The PDK used here is IHP SG13G2 with a modified .lib file: the timing, capacitance and power values were changed, while the .lef, .gds and wire RC files are unchanged. All results below are for the modified .lib, and differ from what the original PDK gives.

<file path="src/rtl/edge_pkg.sv">
// Shared types and constants for the Sobel gradient block.
//   state_t            : frame FSM state encoding
//   THETA_*            : quantized edge directions, radians in Q8.8
//   TAN22_Q8/TAN67_Q8  : tan(22.5 deg) and tan(67.5 deg) scaled by 256
//   MAG_MAX            : saturation ceiling for the gradient magnitude
package edge_pkg;

    typedef enum logic [2:0] {
        IDLE       = 3'd0,
        INIT_PIXEL = 3'd1,
        COMPUTE    = 3'd2,
        CLASSIFY   = 3'd3,
        COMPLETE   = 3'd4
    } state_t;

    localparam logic signed [15:0] THETA_0   = 16'sd0;
    localparam logic signed [15:0] THETA_45  = 16'sd201;
    localparam logic signed [15:0] THETA_90  = 16'sd402;
    localparam logic signed [15:0] THETA_135 = 16'sd603;

    localparam int TAN22_Q8 = 106;
    localparam int TAN67_Q8 = 618;
    localparam int MAG_MAX  = 32767;

endpackage

</file>
<file path="src/rtl/sobel_gradient_if.sv">
// Frame-level bus between a frame source/sink and sobel_gradient.
//   enable   : run the frame FSM (low aborts to IDLE)
//   pixel_in : source frame, signed 16-bit per pixel, held stable while enabled
//   done     : one-cycle pulse when the frame is finished
//   gradient : per-pixel Sobel magnitude
//   theta    : per-pixel quantized direction (Q8.8 radians)
// master drives enable/pixel_in, slave (the block) drives the results.
interface sobel_gradient_if #(
    parameter int WIDTH  = 5,
    parameter int HEIGHT = 5
);
    logic                                      enable;
    logic signed [HEIGHT-1:0][WIDTH-1:0][15:0] pixel_in;
    logic                                      done;
    logic signed [HEIGHT-1:0][WIDTH-1:0][15:0] gradient;
    logic signed [HEIGHT-1:0][WIDTH-1:0][15:0] theta;

    modport master (
        output enable,
        output pixel_in,
        input  done,
        input  gradient,
        input  theta
    );

    modport slave (
        input  enable,
        input  pixel_in,
        output done,
        output gradient,
        output theta
    );
endinterface

</file>
<file path="src/rtl/sobel_kernel_3x3.sv">
// Combinational 3x3 Sobel kernel.
//   p00..p22 : nine signed 16-bit taps, p<row><col>, row 0 on top
//   gx       : horizontal gradient (right column minus left column)
//   gy       : vertical gradient (bottom row minus top row)
// Column/row weights are 1,2,1; the 20-bit result cannot overflow
// (worst case 4 * 65535 in magnitude).
module sobel_kernel_3x3
    import edge_pkg::*;
(
    input  logic signed [15:0] p00,
    input  logic signed [15:0] p01,
    input  logic signed [15:0] p02,
    input  logic signed [15:0] p10,
    input  logic signed [15:0] p11,
    input  logic signed [15:0] p12,
    input  logic signed [15:0] p20,
    input  logic signed [15:0] p21,
    input  logic signed [15:0] p22,
    output logic signed [19:0] gx,
    output logic signed [19:0] gy
);

    function automatic logic signed [19:0] ext(input logic signed [15:0] v);
        return {{4{v[15]}}, v};
    endfunction

    // The centre tap carries zero weight in both kernels.
    logic unused_center;
    assign unused_center = ^p11;

    assign gx = (ext(p02) + (ext(p12) <<< 1) + ext(p22))
              - (ext(p00) + (ext(p10) <<< 1) + ext(p20));

    assign gy = (ext(p20) + (ext(p21) <<< 1) + ext(p22))
              - (ext(p00) + (ext(p01) <<< 1) + ext(p02));

endmodule

</file>
<file path="src/rtl/sobel_gradient.sv">
// Frame-sequential Sobel edge detector.
//   clk   : single clock, rising edge
//   rst_n : synchronous active-low reset, clears state and all outputs
//   bus   : sobel_gradient_if slave (enable, pixel_in in; done, gradient, theta out)
// Walks the frame in raster order. Boundary pixels get gradient/theta 0 in
// two cycles; interior pixels take four (init, compute, classify, complete).
// Entries not yet written in the current frame keep their previous values.
module sobel_gradient
    import edge_pkg::*;
#(
    parameter int WIDTH         = 5,
    parameter int HEIGHT        = 5,
    parameter int FRACTION_BITS = 8
) (
    input logic             clk,
    input logic             rst_n,
    sobel_gradient_if.slave bus
);

    localparam int ROW_W = (HEIGHT > 1) ? $clog2(HEIGHT) : 1;
    localparam int COL_W = (WIDTH > 1) ? $clog2(WIDTH) : 1;

    typedef logic [ROW_W-1:0] row_t;
    typedef logic [COL_W-1:0] col_t;

    localparam row_t ROW_LAST = row_t'(HEIGHT - 1);
    localparam col_t COL_LAST = col_t'(WIDTH - 1);

    state_t state, state_n;
    row_t   row, row_up, row_dn;
    col_t   col, col_lf, col_rt;
    logic   is_edge, last_pixel;
    logic   done_q;

    logic signed [15:0] t00, t01, t02, t10, t11, t12, t20, t21, t22;
    logic signed [19:0] gx_k, gy_k;
    logic signed [19:0] gx_p0, gy_p0;

    logic signed [HEIGHT-1:0][WIDTH-1:0][15:0] grad_q;
    logic signed [HEIGHT-1:0][WIDTH-1:0][15:0] theta_q;

    function automatic logic [19:0] abs20(input logic signed [19:0] v);
        return v[19] ? 20'(-v) : 20'(v);
    endfunction

    // |Gx|+|Gy| clipped to the positive 16-bit range.
    function automatic logic signed [15:0] sat_mag(input logic signed [19:0] gx,
                                                   input logic signed [19:0] gy);
        logic [20:0] sum;
        sum = {1'b0, abs20(gx)} + {1'b0, abs20(gy)};
        if (sum > 21'(MAG_MAX))
            return 16'(MAG_MAX);
        return 16'(sum);
    endfunction

    // Four-way direction bin using tangent thresholds in Q8.8, so no divide.
    function automatic logic signed [15:0] classify_theta(input logic signed [19:0] gx,
                                                          input logic signed [19:0] gy);
        logic [31:0] ax, ay, ay_q;
        ax   = 32'(abs20(gx));
        ay   = 32'(abs20(gy));
        ay_q = ay << FRACTION_BITS;
        if (ay_q <= ax * 32'(TAN22_Q8))
            return THETA_0;
        if (ay_q >= ax * 32'(TAN67_Q8))
            return THETA_90;
        // Zero has a clear sign bit, so it groups with the positives.
        if (gx[19] == gy[19])
            return THETA_45;
        return THETA_135;
    endfunction

    // Neighbour indices are clamped so the window stays in range on the
    // boundary; those pixels never use the kernel result.
    assign row_up = (row == '0)      ? row : row - 1'b1;
    assign row_dn = (row == ROW_LAST) ? row : row + 1'b1;
    assign col_lf = (col == '0)      ? col : col - 1'b1;
    assign col_rt = (col == COL_LAST) ? col : col + 1'b1;

    assign is_edge    = (row == '0) || (row == ROW_LAST) || (col == '0) || (col == COL_LAST);
    assign last_pixel = (row == ROW_LAST) && (col == COL_LAST);

    assign t00 = bus.pixel_in[row_up][col_lf];
    assign t01 = bus.pixel_in[row_up][col];
    assign t02 = bus.pixel_in[row_up][col_rt];
    assign t10 = bus.pixel_in[row][col_lf];
    assign t11 = bus.pixel_in[row][col];
    assign t12 = bus.pixel_in[row][col_rt];
    assign t20 = bus.pixel_in[row_dn][col_lf];
    assign t21 = bus.pixel_in[row_dn][col];
    assign t22 = bus.pixel_in[row_dn][col_rt];

    sobel_kernel_3x3 u_kernel (
        .p00 (t00),
        .p01 (t01),
        .p02 (t02),
        .p10 (t10),
        .p11 (t11),
        .p12 (t12),
        .p20 (t20),
        .p21 (t21),
        .p22 (t22),
        .gx  (gx_k),
        .gy  (gy_k)
    );

    always_comb begin
        state_n = IDLE;
        if (bus.enable) begin
            case (state)
                IDLE:       state_n = INIT_PIXEL;
                INIT_PIXEL: state_n = is_edge ? COMPLETE : COMPUTE;
                COMPUTE:    state_n = CLASSIFY;
                CLASSIFY:   state_n = COMPLETE;
                COMPLETE:   state_n = last_pixel ? IDLE : INIT_PIXEL;
                default:    state_n = IDLE;
            endcase
        end
    end

    always_ff @(posedge clk) begin
        if (!rst_n) begin
            state   <= IDLE;
            row     <= '0;
            col     <= '0;
            done_q  <= 1'b0;
            grad_q  <= '0;
            theta_q <= '0;
        end else begin
            state <= state_n;
            if (!bus.enable) begin
                done_q <= 1'b0;
            end else begin
                case (state)
                    IDLE: begin
                        done_q <= 1'b0;
                        row    <= '0;
                        col    <= '0;
                    end
                    INIT_PIXEL: begin
                        if (is_edge) begin
                            grad_q[row][col]  <= '0;
                            theta_q[row][col] <= THETA_0;
                        end
                    end
                    // Stage p0: kernel result captured for classification.
                    COMPUTE: begin
                        gx_p0 <= gx_k;
                        gy_p0 <= gy_k;
                    end
                    CLASSIFY: begin
                        grad_q[row][col]  <= sat_mag(gx_p0, gy_p0);
                        theta_q[row][col] <= classify_theta(gx_p0, gy_p0);
                    end
                    COMPLETE: begin
                        if (col != COL_LAST) begin
                            col <= col + 1'b1;
                        end else if (row != ROW_LAST) begin
                            col <= '0;
                            row <= row + 1'b1;
                        end else begin
                            done_q <= 1'b1;
                        end
                    end
                    default: ;
                endcase
            end
        end
    end

    assign bus.done     = done_q;
    assign bus.gradient = grad_q;
    assign bus.theta    = theta_q;

endmodule

</file>
<file path="src/flat_wrapper.sv">
// flat-port wrapper written by rule: the top's interface ports become plain ports
module sobel_gradient_flat import edge_pkg::*;
#(
    parameter int WIDTH         = 5,
    parameter int HEIGHT        = 5,
    parameter int FRACTION_BITS = 8
)
  (clk, rst_n, bus_enable, bus_pixel_in, bus_done, bus_gradient, bus_theta);
  sobel_gradient_if #(.WIDTH(WIDTH), .HEIGHT(HEIGHT)) bus_i ();
  input logic clk;
  input logic rst_n;
  input wire logic [$bits(bus_i.enable)-1:0] bus_enable;
  input wire logic [$bits(bus_i.pixel_in)-1:0] bus_pixel_in;
  output wire logic [$bits(bus_i.done)-1:0] bus_done;
  output wire logic [$bits(bus_i.gradient)-1:0] bus_gradient;
  output wire logic [$bits(bus_i.theta)-1:0] bus_theta;
  assign bus_i.enable = bus_enable;
  assign bus_i.pixel_in = bus_pixel_in;
  assign bus_done = bus_i.done;
  assign bus_gradient = bus_i.gradient;
  assign bus_theta = bus_i.theta;
  sobel_gradient #(.WIDTH(WIDTH), .HEIGHT(HEIGHT), .FRACTION_BITS(FRACTION_BITS)) u_core (.clk(clk), .rst_n(rst_n), .bus(bus_i));
endmodule
</file>
<file path="config.mk">
export PLATFORM = ihp-sg13g2
export DESIGN_NAME = sobel_gradient_flat
export DESIGN_NICKNAME = d
export VERILOG_FILES = /design/src/rtl/edge_pkg.sv /design/src/rtl/sobel_gradient_if.sv /design/src/rtl/sobel_kernel_3x3.sv /design/src/rtl/sobel_gradient.sv /design/src/flat_wrapper.sv
export SDC_FILE = /design/constraint.sdc
export NUM_CORES = 2
export LEC_CHECK = 0
export ABC_CLOCK_PERIOD_IN_PS = 5790
export BUFFER_PORTS_ARGS = -buffer_cell sg13g2_buf_2
export CAP_MARGIN = 20
export CELL_PAD_IN_SITES_DETAIL_PLACEMENT = 0
export CELL_PAD_IN_SITES_GLOBAL_PLACEMENT = 1
export CORE_AREA = 18 18 864 529
export CTS_CLUSTER_SIZE = 4
export DETAILED_ROUTE_END_ITERATION = 7
export DIE_AREA = 0 0 882 547
export GPL_TIMING_DRIVEN = 0
export HOLD_SLACK_MARGIN = 0.12
export LIB_FILES = /design/modified/sg13g2_stdcell_typ_1p20V_25C.lib
export PLACE_DENSITY = 0.6
export REMOVE_ABC_BUFFERS = 1
export SYNTH_ARGS = -nofsm -noshare
export SYNTH_HDL_FRONTEND = slang
export SYNTH_SLANG_ARGS = --single-unit
export TNS_END_PERCENT = 100
</file>
<file path="constraint.sdc">
create_clock -name clk -period 5.79 [get_ports clk]
set_input_delay 0.579 -clock clk [delete_from_list [all_inputs] [get_ports clk]]
set_output_delay 0.579 -clock clk [all_outputs]
set_load 0.005 [all_outputs]
</file>
<file path="ihp-sg13g2_excerpts/config.mk">
# Some lines of ihp-sg13g2/config.mk
# A value set with ?= is a default, which the design's own settings replace.
export DONT_USE_CELLS += \
sg13g2_lgcp_1 \
sg13g2_sighold \
sg13g2_slgcp_1 \
sg13g2_dfrbp_2
export IO_PLACER_V ?= Metal2
export IO_PLACER_H ?= Metal3
export MIN_ROUTING_LAYER    ?= Metal2
export MAX_ROUTING_LAYER    ?= Metal5
</file>
<file path="ihp-sg13g2_excerpts/tech.lef">
# Some lines of ihp-sg13g2/lef/sg13g2_tech.lef
LAYER Metal1
  TYPE ROUTING ;
  DIRECTION HORIZONTAL ;
  PITCH 0.42 ;
  WIDTH 0.16 ;
END Metal1
LAYER Metal2
  TYPE ROUTING ;
  DIRECTION VERTICAL ;
  PITCH 0.48 ;
  WIDTH 0.20 ;
END Metal2
LAYER Metal3
  TYPE ROUTING ;
  DIRECTION HORIZONTAL ;
  PITCH 0.42 ;
  WIDTH 0.20 ;
END Metal3
LAYER Metal4
  TYPE ROUTING ;
  DIRECTION VERTICAL ;
  PITCH 0.48 ;
  WIDTH 0.20 ;
END Metal4
LAYER Metal5
  TYPE ROUTING ;
  DIRECTION HORIZONTAL ;
  PITCH 0.42 ;
  WIDTH 0.20 ;
END Metal5
# Some lines of ihp-sg13g2/lef/sg13g2_stdcell.lef
SITE CoreSite
  CLASS CORE ;
  SIZE 0.48 BY 3.78 ;
END CoreSite
</file>
<file path="ihp-sg13g2_excerpts/setRC.tcl">
# Some lines of ihp-sg13g2/setRC.tcl
# Resistance in kohm and capacitance in pF, per um of wire. Final timing uses extracted values instead.
set_layer_rc -layer Metal2 -resistance 2.53519E-03 -capacitance 1.69121E-04
set_layer_rc -layer Metal3 -resistance 1.54329E-03 -capacitance 1.82832E-04
set_layer_rc -layer Metal4 -resistance 6.31424E-04 -capacitance 1.66454E-04
set_layer_rc -layer Metal5 -resistance 6.84051E-04 -capacitance 8.57431E-05
set_wire_rc -signal -resistance 2.07259E-03 -capacitance 1.73072E-04
set_wire_rc -clock -resistance 2.48603E-03 -capacitance 1.44812E-04
</file>
<file path="ihp-sg13g2_excerpts/modified/cells.lib">
/* modified .lib: these are not the original PDK's values */
/* An excerpt, not the whole library; the values are the modified ones that the flow read. It holds,
   for a selection of cell families, the type with the most instances after synthesis. It also
   covers part of the worst setup path after synthesis. Some of that path's arcs have their delay
   table, with only the index points near the path's slews and loads. Of an arc's conditions, only
   those that set its delay on the path are kept. Further tables are examples, with their first few
   index points only. Other cells, attributes and tables are omitted. */
/* /design/modified/sg13g2_stdcell_typ_1p20V_25C.lib (modified) */
library (sg13g2_stdcell_typ_1p20V_25C) {
  delay_model : table_lookup;
  capacitive_load_unit (1,pf);
  leakage_power_unit : "1pW";
  time_unit : "1ns";
  voltage_unit : "1V";
  input_threshold_pct_fall : 50;
  input_threshold_pct_rise : 50;
  nom_voltage : 1.2;
  output_threshold_pct_fall : 50;
  output_threshold_pct_rise : 50;
  slew_lower_threshold_pct_fall : 20;
  slew_lower_threshold_pct_rise : 20;
  slew_upper_threshold_pct_fall : 80;
  slew_upper_threshold_pct_rise : 80;
  power_lut_template (POWER_7x7ds1) {
    variable_1 : input_transition_time;
    variable_2 : total_output_net_capacitance;
  }
  lu_table_template (TIMING_DELAY_7x7ds1) {
    variable_1 : input_net_transition;
    variable_2 : total_output_net_capacitance;
  }
  power_lut_template (passive_POWER_7x1ds1) {
    variable_1 : input_transition_time;
  }
  cell (sg13g2_a21o_1) {
    area : 12.7008;
    pin (X) {
      direction : "output";
      function : "((A1*A2)+B1)";
      timing () {
        related_pin : "A2";
        timing_sense : positive_unate;
        timing_type : combinational;
        when : "!B1";
        cell_rise (TIMING_DELAY_7x7ds1) {
          index_1 ("0.0186, 0.0966");
          index_2 ("0.001, 0.0234");
          values ( \
            "0.0542022, 0.0993779", \
            "0.075463, 0.12091" \
          );
        }
      }
    }
    pin (A1) {
      direction : "input";
      capacitance : 0.00201101;
    }
    pin (A2) {
      direction : "input";
      capacitance : 0.00207743;
    }
    pin (B1) {
      direction : "input";
      capacitance : 0.00194741;
    }
  }
  cell (sg13g2_a21oi_1) {
    area : 9.072;
    cell_leakage_power : 120.201;
    pin (Y) {
      direction : "output";
      function : "!((A1*A2)+B1)";
    }
    pin (A1) {
      direction : "input";
      capacitance : 0.0022303;
    }
    pin (A2) {
      direction : "input";
      capacitance : 0.00225662;
    }
    pin (B1) {
      direction : "input";
      capacitance : 0.00212993;
    }
  }
  cell (sg13g2_and2_1) {
    area : 9.072;
    cell_leakage_power : 159.628;
    pin (X) {
      direction : "output";
      function : "(A*B)";
      timing () {
        related_pin : "A";
        timing_sense : positive_unate;
        timing_type : combinational;
        cell_rise (TIMING_DELAY_7x7ds1) {
          index_1 ("0.0186, 0.0966, 0.174");
          index_2 ("0.001, 0.0234, 0.039");
          values ( \
            "0.0550269, 0.112118, 0.148392", \
            "0.0817444, 0.139643, 0.175854", \
            "0.0992771, 0.157862, 0.19426" \
          );
        }
      }
    }
    pin (A) {
      direction : "input";
      capacitance : 0.00226288;
    }
    pin (B) {
      direction : "input";
      capacitance : 0.00225715;
    }
  }
  cell (sg13g2_buf_1) {
    area : 7.2576;
    cell_leakage_power : 147.825;
    pin (X) {
      direction : "output";
      function : "A";
      timing () {
        related_pin : "A";
        timing_sense : positive_unate;
        timing_type : combinational;
        cell_fall (TIMING_DELAY_7x7ds1) {
          index_1 ("0.0186, 0.0966, 0.174");
          index_2 ("0.001, 0.0234");
          values ( \
            "0.0331999, 0.0679713", \
            "0.0538532, 0.0895457", \
            "0.0664152, 0.102982" \
          );
        }
      }
      internal_power () {
        related_pin : "A";
        rise_power (POWER_7x7ds1) {
          index_1 ("0.0186, 0.0966, 0.174");
          index_2 ("0.001, 0.0234, 0.039");
          values ( \
            "0.00457154, 0.00489954, 0.00489111", \
            "0.00435444, 0.00462329, 0.00468473", \
            "0.00438483, 0.00458206, 0.00458895" \
          );
        }
      }
    }
    pin (A) {
      direction : "input";
      capacitance : 0.00228602;
    }
  }
  cell (sg13g2_dfrbpq_1) {
    area : 48.9888;
    cell_leakage_power : 490.095;
    pin (Q) {
      direction : "output";
      function : "IQ";
      timing () {
        related_pin : "CLK";
        timing_sense : non_unate;
        timing_type : rising_edge;
        cell_rise (TIMING_DELAY_7x7ds1) {
          index_1 ("0.0186, 0.0966, 0.174");
          index_2 ("0.001, 0.0234, 0.039");
          values ( \
            "0.104729, 0.148443, 0.177464", \
            "0.129902, 0.174, 0.2031", \
            "0.1471, 0.191118, 0.22021" \
          );
        }
      }
    }
    pin (CLK) {
      direction : "input";
      capacitance : 0.00282507;
      internal_power () {
        rise_power (passive_POWER_7x1ds1) {
          index_1 ("0.0186, 0.0966");
          values ( \
            "0.0106049, 0.0102341" \
          );
        }
      }
    }
    pin (D) {
      direction : "input";
      capacitance : 0.00144801;
    }
    pin (RESET_B) {
      direction : "input";
      capacitance : 0.00518839;
    }
    ff (IQ,IQN) {
      clear : "RESET_B'";
      clocked_on : "CLK";
      next_state : "D";
    }
  }
  cell (sg13g2_inv_1) {
    area : 5.4432;
    cell_leakage_power : 45.9923;
    pin (Y) {
      direction : "output";
      function : "!(A)";
      timing () {
        related_pin : "A";
        timing_sense : negative_unate;
        timing_type : combinational;
        cell_rise (TIMING_DELAY_7x7ds1) {
          index_1 ("0.0186, 0.0966, 0.174");
          index_2 ("0.001, 0.0234, 0.039");
          values ( \
            "0.0168631, 0.0696155, 0.105072", \
            "0.0326634, 0.104451, 0.14132", \
            "0.0405566, 0.132045, 0.173214" \
          );
        }
      }
    }
    pin (A) {
      direction : "input";
      capacitance : 0.00275275;
    }
  }
  cell (sg13g2_mux2_1) {
    area : 18.144;
    cell_leakage_power : 248.802;
    pin (X) {
      direction : "output";
      function : "(!S*A0)+(S*A1)";
      timing () {
        related_pin : "A1";
        timing_sense : positive_unate;
        timing_type : combinational;
        cell_fall (TIMING_DELAY_7x7ds1) {
          index_1 ("0.0186, 0.0966");
          index_2 ("0.001, 0.0234");
          values ( \
            "0.0911739, 0.161462", \
            "0.120955, 0.192171" \
          );
        }
      }
    }
    pin (A0) {
      direction : "input";
      capacitance : 0.00241908;
    }
    pin (A1) {
      direction : "input";
      capacitance : 0.00250961;
    }
    pin (S) {
      direction : "input";
      capacitance : 0.00439377;
    }
  }
  cell (sg13g2_nand2_1) {
    area : 7.2576;
    cell_leakage_power : 52.8096;
    pin (Y) {
      direction : "output";
      function : "!(A*B)";
    }
    pin (A) {
      direction : "input";
      capacitance : 0.00259734;
    }
    pin (B) {
      direction : "input";
      capacitance : 0.00268031;
    }
  }
  cell (sg13g2_nand3_1) {
    area : 9.072;
    pin (Y) {
      direction : "output";
      function : "!(A*B*C)";
      timing () {
        related_pin : "A";
        timing_sense : negative_unate;
        timing_type : combinational;
        cell_fall (TIMING_DELAY_7x7ds1) {
          index_1 ("0.0186, 0.0966");
          index_2 ("0.001, 0.0234");
          values ( \
            "0.0347044, 0.142392", \
            "0.0548423, 0.171494" \
          );
        }
      }
    }
    pin (A) {
      direction : "input";
      capacitance : 0.00259179;
    }
    pin (B) {
      direction : "input";
      capacitance : 0.00270854;
    }
    pin (C) {
      direction : "input";
      capacitance : 0.00268125;
    }
  }
  cell (sg13g2_nor2_1) {
    area : 7.2576;
    cell_leakage_power : 61.3634;
    pin (Y) {
      direction : "output";
      function : "!(A+B)";
    }
    pin (A) {
      direction : "input";
      capacitance : 0.00294946;
    }
    pin (B) {
      direction : "input";
      capacitance : 0.00283149;
    }
  }
  cell (sg13g2_nor4_1) {
    area : 10.8864;
    pin (Y) {
      direction : "output";
      function : "!(A+B+C+D)";
      timing () {
        related_pin : "B";
        timing_sense : negative_unate;
        timing_type : combinational;
        cell_fall (TIMING_DELAY_7x7ds1) {
          index_1 ("0.0186, 0.0966");
          index_2 ("0.001, 0.0234");
          values ( \
            "0.0277952, 0.0766575", \
            "0.0578337, 0.120309" \
          );
        }
      }
    }
    pin (A) {
      direction : "input";
      capacitance : 0.00289715;
    }
    pin (B) {
      direction : "input";
      capacitance : 0.00291291;
    }
    pin (C) {
      direction : "input";
      capacitance : 0.00288316;
    }
    pin (D) {
      direction : "input";
      capacitance : 0.00274761;
    }
  }
  cell (sg13g2_o21ai_1) {
    area : 9.072;
    cell_leakage_power : 82.316;
    pin (Y) {
      direction : "output";
      function : "!((A1+A2)*B1)";
      timing () {
        related_pin : "A2";
        timing_sense : negative_unate;
        timing_type : combinational;
        cell_rise (TIMING_DELAY_7x7ds1) {
          index_1 ("0.0186, 0.0966, 0.174");
          index_2 ("0.001, 0.0234");
          values ( \
            "0.0385993, 0.1428", \
            "0.0580123, 0.166315", \
            "0.0716377, 0.189285" \
          );
        }
      }
      internal_power () {
        related_pin : "B1";
        rise_power (POWER_7x7ds1) {
          index_1 ("0.0186, 0.0966");
          index_2 ("0.001, 0.0234");
          values ( \
            "0.00236481, 0.00308194", \
            "0.00215065, 0.00275236" \
          );
        }
      }
    }
    pin (A1) {
      direction : "input";
      capacitance : 0.00266352;
    }
    pin (A2) {
      direction : "input";
      capacitance : 0.00263907;
    }
    pin (B1) {
      direction : "input";
      capacitance : 0.00253561;
    }
  }
  cell (sg13g2_or2_1) {
    area : 9.072;
    cell_leakage_power : 99.9586;
    pin (X) {
      direction : "output";
      function : "(A+B)";
      timing () {
        related_pin : "A";
        timing_sense : positive_unate;
        timing_type : combinational;
        cell_rise (TIMING_DELAY_7x7ds1) {
          index_1 ("0.0186, 0.0966, 0.174");
          index_2 ("0.001, 0.0234, 0.039");
          values ( \
            "0.043966, 0.095426, 0.129304", \
            "0.0729537, 0.124822, 0.158741", \
            "0.0916477, 0.144194, 0.178081" \
          );
        }
      }
    }
    pin (A) {
      direction : "input";
      capacitance : 0.00204906;
    }
    pin (B) {
      direction : "input";
      capacitance : 0.00190661;
    }
  }
  cell (sg13g2_tiehi) {
    area : 7.2576;
    cell_leakage_power : 77.8086;
    pin (L_HI) {
      direction : "output";
      function : "1";
    }
  }
  cell (sg13g2_xnor2_1) {
    area : 14.5152;
    cell_leakage_power : 208.401;
    pin (Y) {
      direction : "output";
      function : "!(A^B)";
      timing () {
        related_pin : "A";
        timing_sense : non_unate;
        timing_type : combinational;
        cell_rise (TIMING_DELAY_7x7ds1) {
          index_1 ("0.0966, 0.174");
          index_2 ("0.001, 0.0234");
          values ( \
            "0.0860347, 0.229512", \
            "0.104, 0.258685" \
          );
        }
      }
    }
    pin (A) {
      direction : "input";
      capacitance : 0.00427256;
    }
    pin (B) {
      direction : "input";
      capacitance : 0.00386712;
    }
  }
}
</file>
(results with the modified .lib)
After elaboration in Yosys (flattened, before gate mapping)
Cells that the tools add are included.
{"block": "word_totals", "inputBits": 403, "word_cells": 203, "output_inout_bits": 801, "regBits": 850}
{"block": "op_classes", "add_sub_neg": 17, "n_mul": 2, "order_cmp": 11, "eq_ne": 14, "n_mux": 83, "bitwise": 3, "reduce_logical": 17}
{"operator": "$pmux W400 S2", "count": 2}
{"operator": "$and A400 B400 Y400", "count": 2}
{"operator": "$bwmux W400", "count": 2}
{"operator": "$mux W400", "count": 2}
{"operator": "$bmux W80 S3", "count": 3}
{"operator": "$not A400 Y400", "count": 1}
{"operator": "$bmux W16 S3", "count": 8}
{"operator": "$mux W16", "count": 23}
{"operator": "$mux W80", "count": 4}
{"operator": "$demux W80 S3", "count": 1}
{"operator": "$add A18 B16 Y19", "count": 4}
{"operator": "$add A16 B17 Y18", "count": 4}
{"operator": "$demux W16 S3", "count": 1}
{"operator": "$mux W20", "count": 2}
{"operator": "$neg A20 Y20", "count": 2}
{"operator": "$ge A28 B30 Y1", "count": 1}
{"operator": "$mul A20 B9 Y29 const B", "count": 1}
{"operator": "$le A28 B27 Y1", "count": 1}
{"operator": "$mux W3", "count": 9}
{"operator": "$mul A20 B6 Y26 const B", "count": 1}
{"operator": "$lt A3 B4 Y1 const B", "count": 6}
{"operator": "$mux W1", "count": 22}
{"operator": "$add A20 B20 Y21", "count": 1}
{"operator": "$gt A21 B15 Y1 const B", "count": 1}
{"operator": "other kinds (23)", "count": 43}

Longest topological paths before layout
{"block": "logic_depth", "word_depth": 25, "mapped_depth": 44, "mapped_depth_nobuf": 25}

Modules after synthesis
From an unflattened synthesis, not the netlist that was laid out.
{"block": "unflattened", "hier_cells": 9833, "area_unflattened_um2": 129096.6}
{"module": "sobel_gradient", "seq_area_each_um2": 41640.5, "n_inst": 1, "area_per_inst_um2": 112603.4, "cells_each": 8153}
{"module": "sobel_kernel_3x3", "seq_area_each_um2": 0.0, "n_inst": 1, "area_per_inst_um2": 16493.2, "cells_each": 1680}

Worst setup path after synthesis
No wires, ideal clock.
{"block": "synth_timing", "kind": "in2reg", "start": "input bus_pixel_in[18]", "end": "register u_core.gx_p0[17]", "stages": 31, "arrival_time_ps": 2875, "path_buffers": 6, "t_required_ps": 5709, "setup_time_ps": 81, "path_slack_ps": 2833, "path_cell_list": "buf_1 > mux2_1 > nor2_1 > a221oi_1 > buf_1 > a221oi_1 > a221oi_1 > buf_1 > nor2_1 > xnor2_1 > xnor2_1 > mux2_1 > and2_1 > nor4_1 > a221oi_1 > buf_1 > o21ai_1 > nand4_1 > a221oi_1 > o21ai_1 > a21o_1 > buf_2 > a221oi_1 > nor4_1 > a21oi_1 > a21o_1 > buf_2 > nand3_1 > nor2b_1 > xnor2_1 > o21ai_1"}
{"block": "synth_between", "elab_chain_len": 7, "elab_cells_between_ends": 23, "cone_classes": "add/sub: 5; mux: 18"}
{"item": "start, declared", "line_no": "flat_wrapper.sv:13", "source": "input wire logic [$bits(bus_i.pixel_in)-1:0] bus_pixel_in;"}
{"item": "$bmux W80 S3 (on tied branches)"}
{"item": "$mux W80 (on tied branches)"}
{"item": "$bmux W16 S3 (on tied branches)"}
{"item": "$mux W16 (on tied branches)"}
{"item": "$add A16 B17 Y18 (on tied branches)", "line_no": "sobel_kernel_3x3.sv:31, sobel_kernel_3x3.sv:32"}
{"item": "$add A18 B16 Y19 (on tied branches)", "line_no": "sobel_kernel_3x3.sv:31, sobel_kernel_3x3.sv:32"}
{"item": "$sub A19 B19 Y20 (*)", "line_no": "sobel_kernel_3x3.sv:32", "source": "- (ext(p00) + (ext(p10) <<< 1) + ext(p20));"}
{"item": "end signal, assigned", "line_no": "sobel_gradient.sv:148", "source": "gx_p0 <= gx_k;"}
{"item": "end, declared", "line_no": "sobel_gradient.sv:37", "source": "logic signed [19:0] gx_p0, gy_p0;"}
Every way passes the cells marked *; elsewhere a longest branch is shown, timed or not. The select of a mux whose other input is x is not followed.
A chain may end at the register's enable or synchronous reset.

Final worst setup path
{"block": "layout_timing", "start": "register u_core.col[1]", "end": "register u_core.gy_p0[17]"}
{"block": "layout_between", "elab_chain_len": 7, "elab_cells_between_ends": 23, "cone_classes": "add/sub: 7; eq/ne: 1; mux: 14; reduce/logical: 1"}
{"item": "start, declared", "line_no": "sobel_gradient.sv:31", "source": "col_t col, col_lf, col_rt;"}
{"item": "start signal, assigned", "line_no": "sobel_gradient.sv:157", "source": "col <= col + 1'b1;"}
{"item": "$sub A3 B1 Y3 / $logic_not A3 Y1 (equally long branches)", "line_no": "sobel_gradient.sv:77", "source": "assign col_lf = (col == '0) ? col : col - 1'b1;"}
{"item": "$mux W3", "line_no": "sobel_gradient.sv:77"}
{"item": "$bmux W16 S3 (on tied branches)", "line_no": "sobel_gradient.sv:89, sobel_gradient.sv:83"}
{"item": "$mux W16 (on tied branches)", "line_no": "sobel_gradient.sv:89, sobel_gradient.sv:83"}
{"item": "$add A16 B17 Y18 (on tied branches)", "line_no": "sobel_kernel_3x3.sv:34, sobel_kernel_3x3.sv:35"}
{"item": "$add A18 B16 Y19 (on tied branches)", "line_no": "sobel_kernel_3x3.sv:34, sobel_kernel_3x3.sv:35"}
{"item": "$sub A20 B20 Y20 (*)", "line_no": "sobel_kernel_3x3.sv:35", "source": "- (ext(p00) + (ext(p01) <<< 1) + ext(p02));"}
{"item": "end signal, assigned", "line_no": "sobel_gradient.sv:149", "source": "gy_p0 <= gy_k;"}
{"item": "end, declared", "line_no": "sobel_gradient.sv:37"}
Marked as above.

The excerpt's cells in the synthesized netlist
{"cell": "buf_1", "count": 1194, "total_area_um2": 8665.6}
{"cell": "o21ai_1", "count": 1074, "total_area_um2": 9743.3}
{"cell": "nor2_1", "count": 928, "total_area_um2": 6735.1}
{"cell": "a21oi_1", "count": 876, "total_area_um2": 7947.1}
{"cell": "dfrbpq_1", "count": 847, "total_area_um2": 41493.5}
{"cell": "nand2_1", "count": 722, "total_area_um2": 5240.0}
{"cell": "xnor2_1", "count": 433, "total_area_um2": 6285.1}
{"cell": "and2_1", "count": 428, "total_area_um2": 3882.8}
{"cell": "inv_1", "count": 363, "total_area_um2": 1975.9}
{"cell": "nand3_1", "count": 231, "total_area_um2": 2095.6}
{"cell": "a21o_1", "count": 227, "total_area_um2": 2883.1}
{"cell": "mux2_1", "count": 146, "total_area_um2": 2649.0}
{"cell": "or2_1", "count": 102, "total_area_um2": 925.3}
{"cell": "nor4_1", "count": 53, "total_area_um2": 577.0}
{"cell": "tiehi", "count": 1, "total_area_um2": 7.3}
{"cell": "types not in the excerpt (25)", "count": 2196, "total_area_um2": 27150.6}
{"cell": "all cells", "count": 9821, "total_area_um2": 128256.2}

Worst setup path after synthesis, arc by arc
No wires, ideal clock.
{"block": "synth_path_start", "kind": "in2reg", "input_arrival_ns": 0.5790}
{"cell": "buf_1", "pins": "A to X", "edges": "fall to fall", "input_transition_ns": 0.0000, "fanout": 4, "load_cap_pF": 0.0103, "arc_delay_ns": 0.0426, "t_out_ns": 0.6216}
{"cell": "mux2_1", "pins": "A1 to X", "edges": "fall to fall", "input_transition_ns": 0.0259, "fanout": 1, "load_cap_pF": 0.0028, "arc_delay_ns": 0.0995, "t_out_ns": 0.7211}
{"cell": "nor2_1", "pins": "B to Y", "edges": "fall to rise", "input_transition_ns": 0.0326, "fanout": 1, "load_cap_pF": 0.0022, "arc_delay_ns": 0.0429, "t_out_ns": 0.7640}
{"cell": "a221oi_1", "pins": "C1 to Y", "edges": "rise to fall", "input_transition_ns": 0.0365, "fanout": 1, "load_cap_pF": 0.0023, "arc_delay_ns": 0.0218, "t_out_ns": 0.7858}
{"cell": "buf_1", "pins": "A to X", "edges": "fall to fall", "input_transition_ns": 0.0393, "fanout": 3, "load_cap_pF": 0.0074, "arc_delay_ns": 0.0487, "t_out_ns": 0.8345}
{"cell": "a221oi_1", "pins": "A1 to Y", "edges": "fall to rise", "input_transition_ns": 0.0211, "fanout": 1, "load_cap_pF": 0.0023, "arc_delay_ns": 0.0763, "t_out_ns": 0.9108}
{"cell": "a221oi_1", "pins": "B2 to Y", "edges": "rise to fall", "input_transition_ns": 0.0631, "fanout": 1, "load_cap_pF": 0.0023, "arc_delay_ns": 0.0465, "t_out_ns": 0.9572}
{"cell": "buf_1", "pins": "A to X", "edges": "fall to fall", "input_transition_ns": 0.0439, "fanout": 3, "load_cap_pF": 0.0088, "arc_delay_ns": 0.0521, "t_out_ns": 1.0094}
{"cell": "nor2_1", "pins": "A to Y", "edges": "fall to rise", "input_transition_ns": 0.0238, "fanout": 4, "load_cap_pF": 0.0137, "arc_delay_ns": 0.1088, "t_out_ns": 1.1181}
{"cell": "xnor2_1", "pins": "A to Y", "edges": "rise to rise", "input_transition_ns": 0.1195, "fanout": 2, "load_cap_pF": 0.0087, "arc_delay_ns": 0.1419, "t_out_ns": 1.2600}
{"cell": "xnor2_1", "pins": "A to Y", "edges": "rise to rise", "input_transition_ns": 0.1152, "fanout": 4, "load_cap_pF": 0.0118, "arc_delay_ns": 0.1609, "t_out_ns": 1.4209}
{"cell": "mux2_1", "pins": "S to X", "edges": "rise to fall", "input_transition_ns": 0.1389, "fanout": 2, "load_cap_pF": 0.0044, "arc_delay_ns": 0.1821, "t_out_ns": 1.6030}
{"cell": "(+7 left out)"}
{"cell": "o21ai_1", "pins": "A1 to Y", "edges": "rise to fall", "input_transition_ns": 0.1008, "fanout": 2, "load_cap_pF": 0.0063, "arc_delay_ns": 0.0651, "t_out_ns": 2.2153}
{"cell": "a21o_1", "pins": "A2 to X", "edges": "fall to fall", "input_transition_ns": 0.0422, "fanout": 1, "load_cap_pF": 0.0026, "arc_delay_ns": 0.0734, "t_out_ns": 2.2887}
{"cell": "buf_2", "pins": "A to X", "edges": "fall to fall", "input_transition_ns": 0.0170, "fanout": 4, "load_cap_pF": 0.0114, "arc_delay_ns": 0.0468, "t_out_ns": 2.3354}
{"cell": "a221oi_1", "pins": "C1 to Y", "edges": "fall to rise", "input_transition_ns": 0.0194, "fanout": 1, "load_cap_pF": 0.0029, "arc_delay_ns": 0.0482, "t_out_ns": 2.3836}
{"cell": "nor4_1", "pins": "B to Y", "edges": "rise to fall", "input_transition_ns": 0.0690, "fanout": 2, "load_cap_pF": 0.0065, "arc_delay_ns": 0.0613, "t_out_ns": 2.4450}
{"cell": "a21oi_1", "pins": "A1 to Y", "edges": "fall to rise", "input_transition_ns": 0.0431, "fanout": 2, "load_cap_pF": 0.0064, "arc_delay_ns": 0.0559, "t_out_ns": 2.5008}
{"cell": "a21o_1", "pins": "A2 to X", "edges": "rise to rise", "input_transition_ns": 0.0521, "fanout": 1, "load_cap_pF": 0.0027, "arc_delay_ns": 0.0667, "t_out_ns": 2.5676}
{"cell": "buf_2", "pins": "A to X", "edges": "rise to rise", "input_transition_ns": 0.0177, "fanout": 4, "load_cap_pF": 0.0117, "arc_delay_ns": 0.0453, "t_out_ns": 2.6129}
{"cell": "nand3_1", "pins": "A to Y", "edges": "rise to fall", "input_transition_ns": 0.0224, "fanout": 2, "load_cap_pF": 0.0049, "arc_delay_ns": 0.0547, "t_out_ns": 2.6676}
{"cell": "nor2b_1", "pins": "B_N to Y", "edges": "fall to fall", "input_transition_ns": 0.0575, "fanout": 1, "load_cap_pF": 0.0038, "arc_delay_ns": 0.0759, "t_out_ns": 2.7435}
{"cell": "xnor2_1", "pins": "B to Y", "edges": "fall to fall", "input_transition_ns": 0.0251, "fanout": 1, "load_cap_pF": 0.0025, "arc_delay_ns": 0.0847, "t_out_ns": 2.8283}
{"cell": "o21ai_1", "pins": "A2 to Y", "edges": "fall to rise", "input_transition_ns": 0.0448, "fanout": 1, "load_cap_pF": 0.0014, "arc_delay_ns": 0.0472, "t_out_ns": 2.8754}
{"block": "synth_path_end", "arrival_time_ns": 2.8754, "t_required_ns": 5.7089, "path_slack_ns": 2.8334}

(results with the modified .lib)
==> metrics <==
clock period minus final worst setup slack=5.73 ns; amount of wire on Metal3 after detailed routing=285000 um; Starting Density=0.299; core footprint=~0.43 mm^2; violations in the final reports=max-fanout violations; maximum clock insertion buffer count=4; Setup violations, final=0; number of well taps=0; vias in the first global route=78200; chip height=547 um; per-cell via count in the routed design=between 6 and 7; maxcap violations=0; Peak VDD IR=7.83 mV; Clock Sink Count=between 800 and 900; netlist area before placement=0.128 mm^2; Antenna Violating Nets Remaining=0; area overhead of the layout relative to synthesis=19.4%; total number of H-tree levels=5; Final Skew=0.0453 ns; Cells after Synth=9821; Final HPWL DP=489000 um; Reg clk slew, reported paths=~0.02 ns; fraction of post-synthesis cell area in the top cell type by area=0.324; wire length after detailed routing=roughly 580000 um; final non-filler cell area=0.153 mm^2; die outline width=882 um; cell with the largest stage delay on the worst path=sg13g2_nor2_1; quantity of I/O buffers inserted on ports=1203; Metal2 wire length=236000 um; starting DRC count in detailed routing=7321; maximum number of pins on one net before global-route repair=17; post-synthesis cell type count=40; outcome=finished with violations; layout cell share with drive strength beyond 1=0.138; clock tree from TritonCTS=done; cell mode on critical path=sg13g2_buf_1; nature of the critical path startpoint=flip-flop; largest cells by area after synthesis=sg13g2_dfrbpq_1 (32%), sg13g2_o21ai_1 (7.6%), sg13g2_buf_1 (6.8%); PwrDens=around 140 mW/mm^2; area enclosed by the die boundary=approximately 0.48 mm^2; fmax=0.175 GHz; count of synthesis-stage warnings from yosys=1; clock insertion delay at the later pin of the skew report=0.30 ns; CP required=~6.0 ns; number of search-and-repair iterations in the first detailed-routing pass=7; proportion of synthesized chip area in sequential cells=0.324; remaining routing DRC violations=0; leakage dissipation=roughly 23000 nW; antenna violations before repair=16; RD Place Congestion=0.583; Least-Margin Pin Slew=1.15 ns; Tot GR Track Use=0.147; Std-Cell Rows=134; final critical-path share of the clock period=0.989; final slew viol count=0; number of register bits inferred by synthesis=847; CTS root buf=sg13g2_buf_16; Slew HR=0.541; average wire per standard cell=49.0 um; number of buffers added to fix hold violations after cts=0; placed standard-cell area=about 0.14 mm^2; unrepaired setup endpoints after global routing=false; Via Count=about 81000; maximum cell stage delay along the critical path=0.46 ns; Avg Inst Size Synth=13.1 um^2; crit path capture type=flip-flop; WS Path Type=flip-flop to flip-flop; Max FO, Critical Path=8; global-route congestion overflow total=0; Synth area leader=sg13g2_dfrbpq_1; global-route wire length before repair=763000 um; clock buffer count from CTS=261; Metal4 WL=about 37000 um; arrival time of data at the critical path endpoint=5.90 ns; max-fanout violation count=3; Min-Delay Path Class=flip-flop to flip-flop; Total Nets Final=12100; number of hold-slack violations in the final timing report=0; worst hold slack=0.181 ns; Top-Level Pins=1204
-- layout make-up --
type,instances,area (um^2)
Clock inverter,1,5.44
Multi-Input combinational cell,7053,71900
Antenna cell,9,49.0
Tie cell,847,6150
Fill cell,28300,275000
Clock buffer,273,12400
Timing Repair Buffer,2334,19200
Inverter,366,2000
Sequential cell,847,41500
-- metal layers --
metal	share of wire	GRT usage
Metal5	0.030	0.0143
Metal4	0.064	0.0130
Metal2	0.41	0.292
Metal3	0.50	0.268
-- stage by stage --
stage | setup slack [ns] | std cells | utilization | TNS, ns | power, W
floorplan | -0.322 | 9113 | - | -1.74 | 0.0115
global placement | -7.43 | 10300 | 0.309 | -3607.95 | 0.0134
detailed placement | -0.505 | 11400 | 0.328 | -9.15 | 0.0138
CTS | 0.0540 | 11700 | 0.357 | 0 | 0.0220
global route | 0.00872 | 11700 | 0.357 | 0 | 0.0230
finish | 0.0624 | 11700 | 0.357 | 0 | 0.0221
-- cell usage in the layout (no fill, tap or decap), types with 9 or more instances in the layout --
cell	instances
sg13g2_a21oi_1	876
sg13g2_xnor2_1	433
sg13g2_or3_1	62
sg13g2_buf_1	1110
sg13g2_nor3_1	214
sg13g2_nor4_2	10
sg13g2_a21o_1	227
sg13g2_a21oi_2	28
sg13g2_nor2_1	926
sg13g2_or2_1	102
sg13g2_a22oi_1	386
sg13g2_antennanp	9
sg13g2_nand3_1	231
sg13g2_nand3b_1	35
sg13g2_nand4_1	61
sg13g2_inv_1	364
sg13g2_nand2b_1	218
sg13g2_tiehi	847
sg13g2_nor4_1	51
sg13g2_mux4_1	46
sg13g2_buf_16	273
sg13g2_dfrbpq_1	847
sg13g2_or4_1	21
sg13g2_and4_1	17
sg13g2_a221oi_1	367
sg13g2_o21ai_1	1074
sg13g2_mux2_1	146
sg13g2_nor2_2	9
sg13g2_xor2_1	105
sg13g2_nand2_1	721
sg13g2_buf_2	1218
sg13g2_and2_1	428
sg13g2_nor3_2	67
sg13g2_and3_1	48
sg13g2_nor2b_1	137
-- repair_timing --
item | in CTS | in global routing
setup buffers | 10 | 22
pin swaps | 6 | 14
endpoints found under the setup margin | 53 | 100
gates resized for setup | 3 | 9
-- synthesized netlist by cell type --
library cell and n:
sg13g2_buf_1 1194, sg13g2_o21ai_1 1074, sg13g2_nor2_1 928, sg13g2_a21oi_1 876, sg13g2_dfrbpq_1 847, sg13g2_nand2_1 722
sg13g2_xnor2_1 433, sg13g2_and2_1 428, sg13g2_a22oi_1 386, sg13g2_a221oi_1 367, sg13g2_inv_1 363, sg13g2_nand3_1 231
sg13g2_a21o_1 227, sg13g2_buf_2 226, sg13g2_nand2b_1 218, sg13g2_nor3_1 215, sg13g2_mux2_1 146, sg13g2_nor2b_1 138
sg13g2_buf_4 110, sg13g2_xor2_1 105, sg13g2_or2_1 102, sg13g2_nor3_2 66, sg13g2_or3_1 62, sg13g2_nand4_1 61
sg13g2_nor4_1 53, sg13g2_and3_1 48, sg13g2_mux4_1 46, sg13g2_nand3b_1 35, sg13g2_a21oi_2 28, sg13g2_or4_1 21
sg13g2_buf_8 20, sg13g2_and4_1 17, sg13g2_nor4_2 8, sg13g2_nor2_2 7, sg13g2_buf_16 4, sg13g2_inv_2 3
sg13g2_a21o_2 2, sg13g2_nand2_2 2, sg13g2_nand2b_2 1, sg13g2_tiehi 1
-- critical path, delay by kind of cell, from the launching register on --
family                    cells  cell delay (ns)
xor gates and xnor gates      4             0.90
AOI/OAI and AO/OA             9             0.88
and+or+nand+nor               9             1.17
DFF                           1             0.11
buffers and inverters        16             2.53
-- state kept, by name (all words and copies together) (netlist names) --
signal	flops
u_core.gy_p0	18
u_core.bus.done	1
u_core.col	3
u_core.bus.theta	400
u_core.gx_p0	19
u_core.state	3
u_core.row	3
u_core.bus.gradient	400
-- power by group --
part / total, W / switching [W] / internal [W]
registers: 0.00775 / 0.0000412 / 0.00771
logic: 0.00619 / 0.00411 / 0.00208
clock network: 0.00819 / 0.00269 / 0.00548
total: 0.0221 / 0.00684 / 0.0153
-- cells by family (layout without fill, tap and decap cells) --
family,count (synthesis),count (layout),synth area share
AND/OR/NAND/NOR,3363,3363,0.227
AO/OA/AOI/OAI,2960,2960,0.238
buffers and inverters,1920,2974,0.117
flip-flops,847,847,0.324
XOR/XNOR,538,538,0.0609
multiplexers,192,192,0.0343
other,1,856,0.0000566
-- worst paths after layout --
path | slack [ns] | start | endpoint | cells after the start
worst max-delay path | 0.06 | u_core.col[1] | u_core.gy_p0[17] | 38
worst min-delay path | 0.18 | u_core.bus.gradient[398] | u_core.bus.gradient[398] | 2
worst max register to register | 0.06 | u_core.col[1] | u_core.gy_p0[17] | 38
worst min register to register | 0.18 | u_core.bus.gradient[398] | u_core.bus.gradient[398] | 2
No activity file was read; power rests on OpenSTA's default activity.
